$ cat src/rtl/rram_route_pkg.sv
// Shared types and helpers for the RRAM cluster router.
// Optional feature macro: RRAM_ROUTE_TAG_EN (adds source-core tag to output words).
package rram_route_pkg;

    typedef enum logic [0:0] {
        IDLE  = 1'b0,
        ISSUE = 1'b1
    } inst_state_e;

    // ceil(log2(n)), but never less than one bit so single-core builds still have a cid field
    function automatic int unsigned clog2_min1(input int unsigned n);
        return (n <= 32'd1) ? 32'd1 : 32'($clog2(n));
    endfunction

    localparam int unsigned DEF_NUM_CORE      = 4;
    localparam int unsigned DEF_INSTR_WIDTH   = 4;
    localparam int unsigned DEF_OPCODE_WIDTH  = 16;
    localparam int unsigned DEF_DATAOUT_WIDTH = 64;
    localparam int unsigned DEF_CID_W         = clog2_min1(DEF_NUM_CORE);

    // Instruction FIFO word layout for the default configuration, MSB first
    typedef struct packed {
        logic                        bcast;
        logic [DEF_CID_W-1:0]        cid;
        logic [DEF_INSTR_WIDTH-1:0]  instr;
        logic [DEF_OPCODE_WIDTH-1:0] opcode;
    } inst_word_t;

endpackage

$ cat src/rtl/rram_cluster_router_if.sv
// Host FIFO and per-core handshake bundle for the RRAM cluster router.
// Optional feature macro: RRAM_ROUTE_TAG_EN (widens din_oFIFO by the cid width).
interface rram_cluster_router_if import rram_route_pkg::*; #(
    parameter int unsigned NUM_CORE      = DEF_NUM_CORE,
    parameter int unsigned INSTR_WIDTH   = DEF_INSTR_WIDTH,
    parameter int unsigned OPCODE_WIDTH  = DEF_OPCODE_WIDTH,
    parameter int unsigned DATAOUT_WIDTH = DEF_DATAOUT_WIDTH
) ();

    localparam int unsigned CID_W = clog2_min1(NUM_CORE);
    localparam int unsigned IW    = INSTR_WIDTH + OPCODE_WIDTH;
`ifdef RRAM_ROUTE_TAG_EN
    localparam int unsigned OW    = DATAOUT_WIDTH + CID_W;
`else
    localparam int unsigned OW    = DATAOUT_WIDTH;
`endif

    logic                              pop_n_instFIFO;
    logic                              empty_instFIFO;
    logic [IW+CID_W:0]                 dout_instFIFO;
    logic [NUM_CORE-1:0]               core_inst_valid;
    logic [NUM_CORE-1:0]               core_inst_ready;
    logic [IW-1:0]                     core_inst_data;
    logic [NUM_CORE-1:0]               core_out_valid;
    logic [NUM_CORE-1:0]               core_out_ready;
    logic [NUM_CORE*DATAOUT_WIDTH-1:0] core_out_data;
    logic                              push_n_oFIFO;
    logic                              full_oFIFO;
    logic [OW-1:0]                     din_oFIFO;

    // Router side
    modport master (
        output pop_n_instFIFO,
        input  empty_instFIFO,
        input  dout_instFIFO,
        output core_inst_valid,
        input  core_inst_ready,
        output core_inst_data,
        input  core_out_valid,
        output core_out_ready,
        input  core_out_data,
        output push_n_oFIFO,
        input  full_oFIFO,
        output din_oFIFO
    );

    // FIFO / core side
    modport slave (
        input  pop_n_instFIFO,
        output empty_instFIFO,
        output dout_instFIFO,
        input  core_inst_valid,
        output core_inst_ready,
        input  core_inst_data,
        output core_out_valid,
        input  core_out_ready,
        output core_out_data,
        input  push_n_oFIFO,
        output full_oFIFO,
        input  din_oFIFO
    );

endinterface

$ cat src/rtl/rram_rr_arbiter.sv
// Combinational round-robin arbiter: first requester at or after ptr, wrapping at N-1.
module rram_rr_arbiter import rram_route_pkg::*; #(
    parameter int unsigned N = 4,
    parameter int unsigned W = clog2_min1(N)
) (
    input  logic [N-1:0] req,
    input  logic [W-1:0] ptr,
    output logic [N-1:0] gnt_c,
    output logic [W-1:0] gnt_idx_c,
    output logic         gnt_vld_c
);

    int unsigned pos;

    // Scan N positions starting at ptr; the first active request wins
    always_comb begin
        gnt_c     = '0;
        gnt_idx_c = '0;
        gnt_vld_c = 1'b0;
        pos       = 32'd0;
        for (int unsigned i = 0; i < N; i++) begin
            pos = 32'(ptr) + i;
            if (pos >= N) begin
                pos = pos - N;
            end
            if (!gnt_vld_c && req[pos[W-1:0]]) begin
                gnt_vld_c           = 1'b1;
                gnt_c[pos[W-1:0]]   = 1'b1;
                gnt_idx_c           = pos[W-1:0];
            end
        end
    end

endmodule

$ cat src/rtl/rram_cluster_router.sv
// Multi-core RRAM router: steers instructions from one shared FIFO to NUM_CORE
// cores (unicast or broadcast) and merges per-core output words round-robin
// into one shared output FIFO.
// Optional feature macro: RRAM_ROUTE_TAG_EN (prefix output words with source cid).
module rram_cluster_router import rram_route_pkg::*; #(
    parameter int unsigned NUM_CORE      = DEF_NUM_CORE,
    parameter int unsigned INSTR_WIDTH   = DEF_INSTR_WIDTH,
    parameter int unsigned OPCODE_WIDTH  = DEF_OPCODE_WIDTH,
    parameter int unsigned DATAOUT_WIDTH = DEF_DATAOUT_WIDTH
) (
    input  logic                  CLK,
    input  logic                  rst,
    rram_cluster_router_if.master bus,
    output logic                  err_bad_cid,
    output logic                  busy
);

    localparam int unsigned CID_W = clog2_min1(NUM_CORE);
    localparam int unsigned IW    = INSTR_WIDTH + OPCODE_WIDTH;
`ifdef RRAM_ROUTE_TAG_EN
    localparam int unsigned OW    = DATAOUT_WIDTH + CID_W;
`else
    localparam int unsigned OW    = DATAOUT_WIDTH;
`endif

    typedef struct packed {
        logic             bcast;
        logic [CID_W-1:0] cid;
        logic [IW-1:0]    body;
    } route_word_t;

    // ---------------- instruction path ----------------
    inst_state_e         state, state_nxt;
    logic [NUM_CORE-1:0] pend_mask, pend_nxt, pend_left;
    logic [IW-1:0]       data_q, data_nxt;
    logic                err_nxt;
    logic                pop;
    route_word_t         head;

    assign head = bus.dout_instFIFO;

    // Next-state: pop when idle or when the last pending core accepts this cycle
    always_comb begin
        state_nxt = state;
        pend_nxt  = pend_mask;
        data_nxt  = data_q;
        err_nxt   = 1'b0;
        pop       = 1'b0;
        pend_left = pend_mask & ~bus.core_inst_ready;

        unique case (state)
            IDLE: begin
                pop = ~bus.empty_instFIFO;
            end
            ISSUE: begin
                pend_nxt = pend_left;
                if (pend_left == '0) begin
                    state_nxt = IDLE;
                    pop       = ~bus.empty_instFIFO;
                end
            end
            default: begin
                state_nxt = IDLE;
                pend_nxt  = '0;
            end
        endcase

        if (rst) begin
            pop = 1'b0;
        end

        if (pop) begin
            if (!head.bcast && (32'(head.cid) >= NUM_CORE)) begin
                // Unroutable unicast: consume and flag, never issue
                err_nxt   = 1'b1;
                state_nxt = IDLE;
                pend_nxt  = '0;
            end else begin
                state_nxt = ISSUE;
                pend_nxt  = head.bcast ? '1 : (NUM_CORE'(1) << head.cid);
                data_nxt  = head.body;
            end
        end
    end

    // Instruction FSM state, pending mask, issued instruction and error pulse
    always_ff @(posedge CLK) begin
        if (rst) begin
            state       <= IDLE;
            pend_mask   <= '0;
            data_q      <= '0;
            err_bad_cid <= 1'b0;
        end else begin
            state       <= state_nxt;
            pend_mask   <= pend_nxt;
            data_q      <= data_nxt;
            err_bad_cid <= err_nxt;
        end
    end

    assign bus.pop_n_instFIFO  = ~pop;
    assign bus.core_inst_valid = pend_mask;
    assign bus.core_inst_data  = data_q;

    // ---------------- output merge ----------------
    logic                     out_vld;
    logic [OW-1:0]            out_q;
    logic [CID_W-1:0]         rr_ptr, rr_nxt;
    logic [NUM_CORE-1:0]      gnt;
    logic [CID_W-1:0]         gnt_idx;
    logic                     gnt_vld;
    logic                     push, slot_free;
    logic [OW-1:0]            out_word;
    logic [DATAOUT_WIDTH-1:0] words [NUM_CORE];

    for (genvar g = 0; g < NUM_CORE; g++) begin : g_unpack
        assign words[g] = bus.core_out_data[g*DATAOUT_WIDTH +: DATAOUT_WIDTH];
    end

    rram_rr_arbiter #(
        .N (NUM_CORE),
        .W (CID_W)
    ) u_arb (
        .req       (bus.core_out_valid),
        .ptr       (rr_ptr),
        .gnt_c     (gnt),
        .gnt_idx_c (gnt_idx),
        .gnt_vld_c (gnt_vld)
    );

    assign push      = out_vld & ~bus.full_oFIFO;
    assign slot_free = ~out_vld | push;

    // Granted word, optionally tagged with its source core
    always_comb begin
`ifdef RRAM_ROUTE_TAG_EN
        out_word = {gnt_idx, words[gnt_idx]};
`else
        out_word = words[gnt_idx];
`endif
        rr_nxt = (32'(gnt_idx) == NUM_CORE - 1) ? '0 : gnt_idx + CID_W'(1);
    end

    // Single-entry output register and round-robin pointer
    always_ff @(posedge CLK) begin
        if (rst) begin
            out_vld <= 1'b0;
            out_q   <= '0;
            rr_ptr  <= '0;
        end else if (slot_free) begin
            if (gnt_vld) begin
                out_vld <= 1'b1;
                out_q   <= out_word;
                rr_ptr  <= rr_nxt;
            end else begin
                out_vld <= 1'b0;
            end
        end
    end

    assign bus.push_n_oFIFO   = ~(push & ~rst);
    assign bus.core_out_ready = (slot_free && !rst) ? gnt : '0;
    assign bus.din_oFIFO      = out_q;
    assign busy               = (state == ISSUE) | out_vld;

endmodule

$ cat src/flat_wrapper.sv
// flat-port wrapper written by rule: the top's interface ports become plain ports
module rram_cluster_router_flat import rram_route_pkg::*;
#(
    parameter int unsigned NUM_CORE      = DEF_NUM_CORE,
    parameter int unsigned INSTR_WIDTH   = DEF_INSTR_WIDTH,
    parameter int unsigned OPCODE_WIDTH  = DEF_OPCODE_WIDTH,
    parameter int unsigned DATAOUT_WIDTH = DEF_DATAOUT_WIDTH
)
  (CLK, rst, err_bad_cid, busy, bus_pop_n_instFIFO, bus_empty_instFIFO, bus_dout_instFIFO, bus_core_inst_valid, bus_core_inst_ready, bus_core_inst_data, bus_core_out_valid, bus_core_out_ready, bus_core_out_data, bus_push_n_oFIFO, bus_full_oFIFO, bus_din_oFIFO);
  rram_cluster_router_if #(.NUM_CORE(NUM_CORE), .INSTR_WIDTH(INSTR_WIDTH), .OPCODE_WIDTH(OPCODE_WIDTH), .DATAOUT_WIDTH(DATAOUT_WIDTH)) bus_i ();
  input  logic CLK;
  input  logic rst;
  output logic err_bad_cid;
  output logic busy;
  output wire logic [$bits(bus_i.pop_n_instFIFO)-1:0] bus_pop_n_instFIFO;
  input wire logic [$bits(bus_i.empty_instFIFO)-1:0] bus_empty_instFIFO;
  input wire logic [$bits(bus_i.dout_instFIFO)-1:0] bus_dout_instFIFO;
  output wire logic [$bits(bus_i.core_inst_valid)-1:0] bus_core_inst_valid;
  input wire logic [$bits(bus_i.core_inst_ready)-1:0] bus_core_inst_ready;
  output wire logic [$bits(bus_i.core_inst_data)-1:0] bus_core_inst_data;
  input wire logic [$bits(bus_i.core_out_valid)-1:0] bus_core_out_valid;
  output wire logic [$bits(bus_i.core_out_ready)-1:0] bus_core_out_ready;
  input wire logic [$bits(bus_i.core_out_data)-1:0] bus_core_out_data;
  output wire logic [$bits(bus_i.push_n_oFIFO)-1:0] bus_push_n_oFIFO;
  input wire logic [$bits(bus_i.full_oFIFO)-1:0] bus_full_oFIFO;
  output wire logic [$bits(bus_i.din_oFIFO)-1:0] bus_din_oFIFO;
  assign bus_pop_n_instFIFO = bus_i.pop_n_instFIFO;
  assign bus_i.empty_instFIFO = bus_empty_instFIFO;
  assign bus_i.dout_instFIFO = bus_dout_instFIFO;
  assign bus_core_inst_valid = bus_i.core_inst_valid;
  assign bus_i.core_inst_ready = bus_core_inst_ready;
  assign bus_core_inst_data = bus_i.core_inst_data;
  assign bus_i.core_out_valid = bus_core_out_valid;
  assign bus_core_out_ready = bus_i.core_out_ready;
  assign bus_i.core_out_data = bus_core_out_data;
  assign bus_push_n_oFIFO = bus_i.push_n_oFIFO;
  assign bus_i.full_oFIFO = bus_full_oFIFO;
  assign bus_din_oFIFO = bus_i.din_oFIFO;
  rram_cluster_router #(.NUM_CORE(NUM_CORE), .INSTR_WIDTH(INSTR_WIDTH), .OPCODE_WIDTH(OPCODE_WIDTH), .DATAOUT_WIDTH(DATAOUT_WIDTH)) u_core (.CLK(CLK), .rst(rst), .bus(bus_i), .err_bad_cid(err_bad_cid), .busy(busy));
endmodule
$ cat config.mk
export PLATFORM = asap7
export DESIGN_NAME = rram_cluster_router_flat
export DESIGN_NICKNAME = d
export VERILOG_FILES = /design/src/rtl/rram_route_pkg.sv /design/src/rtl/rram_cluster_router_if.sv /design/src/rtl/rram_rr_arbiter.sv /design/src/rtl/rram_cluster_router.sv /design/src/flat_wrapper.sv
export SDC_FILE = /design/constraint.sdc
export NUM_CORES = 1
export LEC_CHECK = 0
export BUFFER_PORTS_ARGS = -buffer_cell BUFx2_ASAP7_75t_R
export CAP_MARGIN = 20
export CORE_ASPECT_RATIO = 1.75
export CORE_MARGIN = 1.2
export CORE_UTILIZATION = 35
export CORNER = WC
export DETAILED_ROUTE_END_ITERATION = 10
export PLACE_DENSITY = 0.69
export SKIP_LAST_GASP = 1
export SYNTH_ARGS = -nofsm -noshare
export SYNTH_HDL_FRONTEND = slang
export SYNTH_SLANG_ARGS = --single-unit
$ cat constraint.sdc
# times in ps, capacitances in fF
create_clock -name CLK -period 1685 [get_ports CLK]
set_input_delay 505.5 -clock CLK [delete_from_list [all_inputs] [get_ports CLK]]
set_output_delay 505.5 -clock CLK [all_outputs]
set_load 10 [all_outputs]
==> summary.md <==
| Metric | Value |
|---|---|
| Worst-path cell chain | `BUFx2, OA22x2, AO21x1, NAND2x1, BUFx2` |
| Syn-to-layout area delta | `27.40%` |
| Antenna Cells | `0` |
| WP depth | `5` |
| Commonest non-fill, non-tap cell in the layout | `BUFx2` |
| Number of nets still failing antenna checks after routing | `0` |
| Max transition margin | `under 10%` |
| Row count | `slightly above 80` |
| Leakage | `1542 nW` |
| Sw Ratio | `around two fifths` |
| Drt drc | `0` |
| Status | `completed` |
| Final hold viol count | `0` |
| Final count of negative-setup-slack endpoints | `0` |
| Gr usage total | `between 10% and 20%` |
| Clk root buf | `BUFx8` |
| CTS H-tree depth | `3` |
| Die width | `15.36 µm` |
| Starting Density | `35.55%` |
| Pin count of the biggest net entering global routing | `~130` |
| Overflow after GRT | `0` |
| Gates resized, CTS repair | `0` |
| Synthesis-stage register bit count | `slightly above 90` |
| Avg Cell Area, Syn | `0.1290 µm²` |
| Final slew viol count | `0` |
| Worst R2R Path Depth | `6` |
| Final clock skew | `5.905 ps` |
| Clock power frac | `between 10% and 20%` |
| CTS max path bufs | `2` |
| TritonCTS Buffers | `9` |
| Wirelength, routed | `3496 µm` |
| Critical path's slowest cell | `BUFx2` |
| Initial DRT Pass Iterations | `5` |
| Worst Hold Depth | `2` |
| Clock-pin slew on the worst setup and hold paths | `28 ps` |
| Routed wire per std cell | `around 2.7 µm` |
| Crit path kind | `primary input to primary output` |
| Worst Path Buf+Inv | `2` |
| Min-delay worst type | `register to register` |
| Core outline area | `around 290 µm²` |
| CP max FO | `8` |
| DR vias/cell | `7.590` |
| Post-layout util | `45.29%` |
| Worst Tran Pin Value | `292.9 ps` |
| Yosys cell types | `26` |
| Vias in the first global route | `9080` |
| Mapped Area | `about 100 µm²` |
| PortBufs | `385` |
| Total power | `a little under 0.0002 W` |
| DR iter-0 viols | `around 250` |
| Final Cycle Share | `approximately 77%` |
| Critical R2R Capture | `u_core.bus.din_oFIFO[53]$_SDFFE_PP0P_` |
| Vias | `9685` |
| CTS tree | `built` |
| Clock latency on the worst-skew pair | `approximately 80 ps` |
| Cells after Synth | `~800` |
| Worst path max stage delay | `86 ps` |
| Comb power frac | `about half` |
| Setup TNS | `0 ps` |
| IO Count | `just under 400` |
| Post-CTS setup buffers | `0` |
| Syn_nets | `about 1100` |
| Final min period | `between 1000 and 1500 ps` |
| Die area | `about 390 µm²` |
| Flop pwr share | `approximately 33%` |
| Chip Height | `25.07 µm` |
| Switching Power | `just under 0.00008 W` |
| Fmax | `roughly 0.77 GHz` |
| R2R setup slack | `about 1000 ps` |
| P per Cell Area | `approximately 1500 mW/mm²` |
| Maximum vdd drop | `540.7 µV` |
| Worst r2r src | `u_core.rr_ptr[1]$_SDFFE_PP0P_` |
| CTS sink count | `92` |
| Leading cell types in the layout, fill and taps excluded | `394 x BUFx2, 133 x OA211x2, 99 x INVx1, 92 x DFFHQNx1, 89 x OA21x2` |
| Cts hold-fix bufs | `0` |
| Int Pwr | `approximately 0.00012 W` |
| Share of cells above drive strength 1 | `~65%` |
| Hpwl dp | `2594 µm` |
| Post-synthesis sequential area ratio | `26.09%` |
| Final Wtd Congestion | `approximately 0.56` |
| First-pass GRT wire length | `slightly above 5000 µm` |
| RSZ-0062 raised after global routing | `no` |
| Worst hold endpoint | `u_core.bus.core_inst_data[4]$_SDFFE_PP0P_` |
| Setup crit start kind | `primary input` |
| Synthesis Warnings | `1` |
| Worst setup EP type | `primary output` |
| Critical Path Most Common Cell | `BUFx2` |
| HP Start | `u_core.bus.core_inst_data[4]$_SDFFE_PP0P_` |
| Total of max-cap violations | `0` |
| Critical Path RT | `~1200 ps` |
| CP top delay family | `buffers and inverters` |
| Worst Path Arrival | `792 ps` |
| Layout net count | `~1400` |
## tightest hold or removal path, stage by stage, from the launching register on
cell and delay, ps:
DFFHQNx1 82, OAI21x1 16, OA21x2 25
## cells in the mapped netlist
master | count | area share [%]
OA211x2 | 133 | 15
OR4x1 | 1 | 0.099
BUFx6f | 1 | 0.14
AO21x1 | 78 | 6.6
AND3x1 | 8 | 0.68
NAND2x1 | 6 | 0.51
NOR2x1 | 6 | 0.51
OR3x1 | 2 | 0.17
AOI211x1 | 1 | 0.17
AOI21x1 | 9 | 1.0
OR2x2 | 5 | 0.43
OA31x2 | 64 | 14
AOI221x1 | 1 | 0.20
INVx1 | 99 | 4.2
AND4x1 | 2 | 0.20
AO221x1 | 65 | 9.2
BUFx3 | 1 | 0.085
AO22x1 | 2 | 0.26
BUFx12f | 7 | 1.8
BUFx2 | 94 | 6.7
AND2x2 | 4 | 0.34
TIELOx1 | 1 | 0.043
OA22x2 | 2 | 0.28
OAI21x1 | 24 | 2.7
OA21x2 | 89 | 8.8
DFFHQNx1 | 92 | 26
## per-layer routing
metal | global-route usage, % | wire length, µm | up-vias
M5 | 6.214 | 323 | 0
M2 | 20.41 | 1111 | 5053
M4 | 5.028 | 462 | 222
M6 | 0 | 0 | 0
M1 | - | - | 3624
M7 | 0 | 0 | -
M3 | 20.57 | 1599 | 786
## power by group through the flow
stage | clock network, W | logic [W] | registers, W
floorplan | 0 | 0.0000753 | 0.0000659
global placement | 0 | 0.0000941 | 0.0000665
detailed placement | 0 | 0.0000945 | 0.0000665
CTS | 0.0000375 | 0.0000947 | 0.0000648
global route | 0.0000391 | 0.0000983 | 0.0000652
finish | 0.0000368 | 0.0000949 | 0.0000648
## worst max-delay path by stage
| stage | from | end |
|---|---|---|
| floorplan | bus_core_inst_ready[2] | bus_pop_n_instFIFO |
| global placement | bus_core_inst_ready[1] | bus_pop_n_instFIFO |
| detailed placement | bus_core_inst_ready[2] | bus_pop_n_instFIFO |
| CTS | bus_core_inst_ready[2] | bus_pop_n_instFIFO |
| global route | bus_core_inst_ready[2] | bus_pop_n_instFIFO |
| finish | bus_core_inst_ready[2] | bus_pop_n_instFIFO |
## logic make-up (layout without fill, tap and decap cells)
group	Yosys count	in the layout	share of synthesized area, %
simple gates	34	34	2.935
flops	92	92	26.09
compound gates	468	468	58.04
other cells	1	1	0.04254
buf+inv	202	515	12.89
## through the flow
stage	setup WS, ps	instances	hold slack, ps	cell area (µm²)
after floorplan	401.5	797	97.85	102.8
after global placement	391.9	1258	99.85	128.1
after detailed placement	388.9	1258	100.1	128.1
after CTS	387.8	1274	100.3	130.3
after global routing	379.2	1276	103.2	131.0
final	387.2	1276	99.59	131.0
## registers in the layout, indices dropped and copies added (netlist names)
signal                      flops
u_core.state                    1
u_core.bus.core_inst_data      20
u_core.out_vld                  1
u_core.bus.core_inst_valid      4
u_core.rr_ptr                   2
u_core.bus.din_oFIFO           64
## layout make-up
cell class	count	area [µm²]
clock buffer	13	1.997
clock inverter	3	0.2479
fill	1478	158.2
inverter	99	4.330
multi-input combinational	502	62.74
sequential	92	26.83
tap	166	4.841
tie	1	0.04374
timing repair buffer	400	29.96
Power figures use the tool's default switching activity.
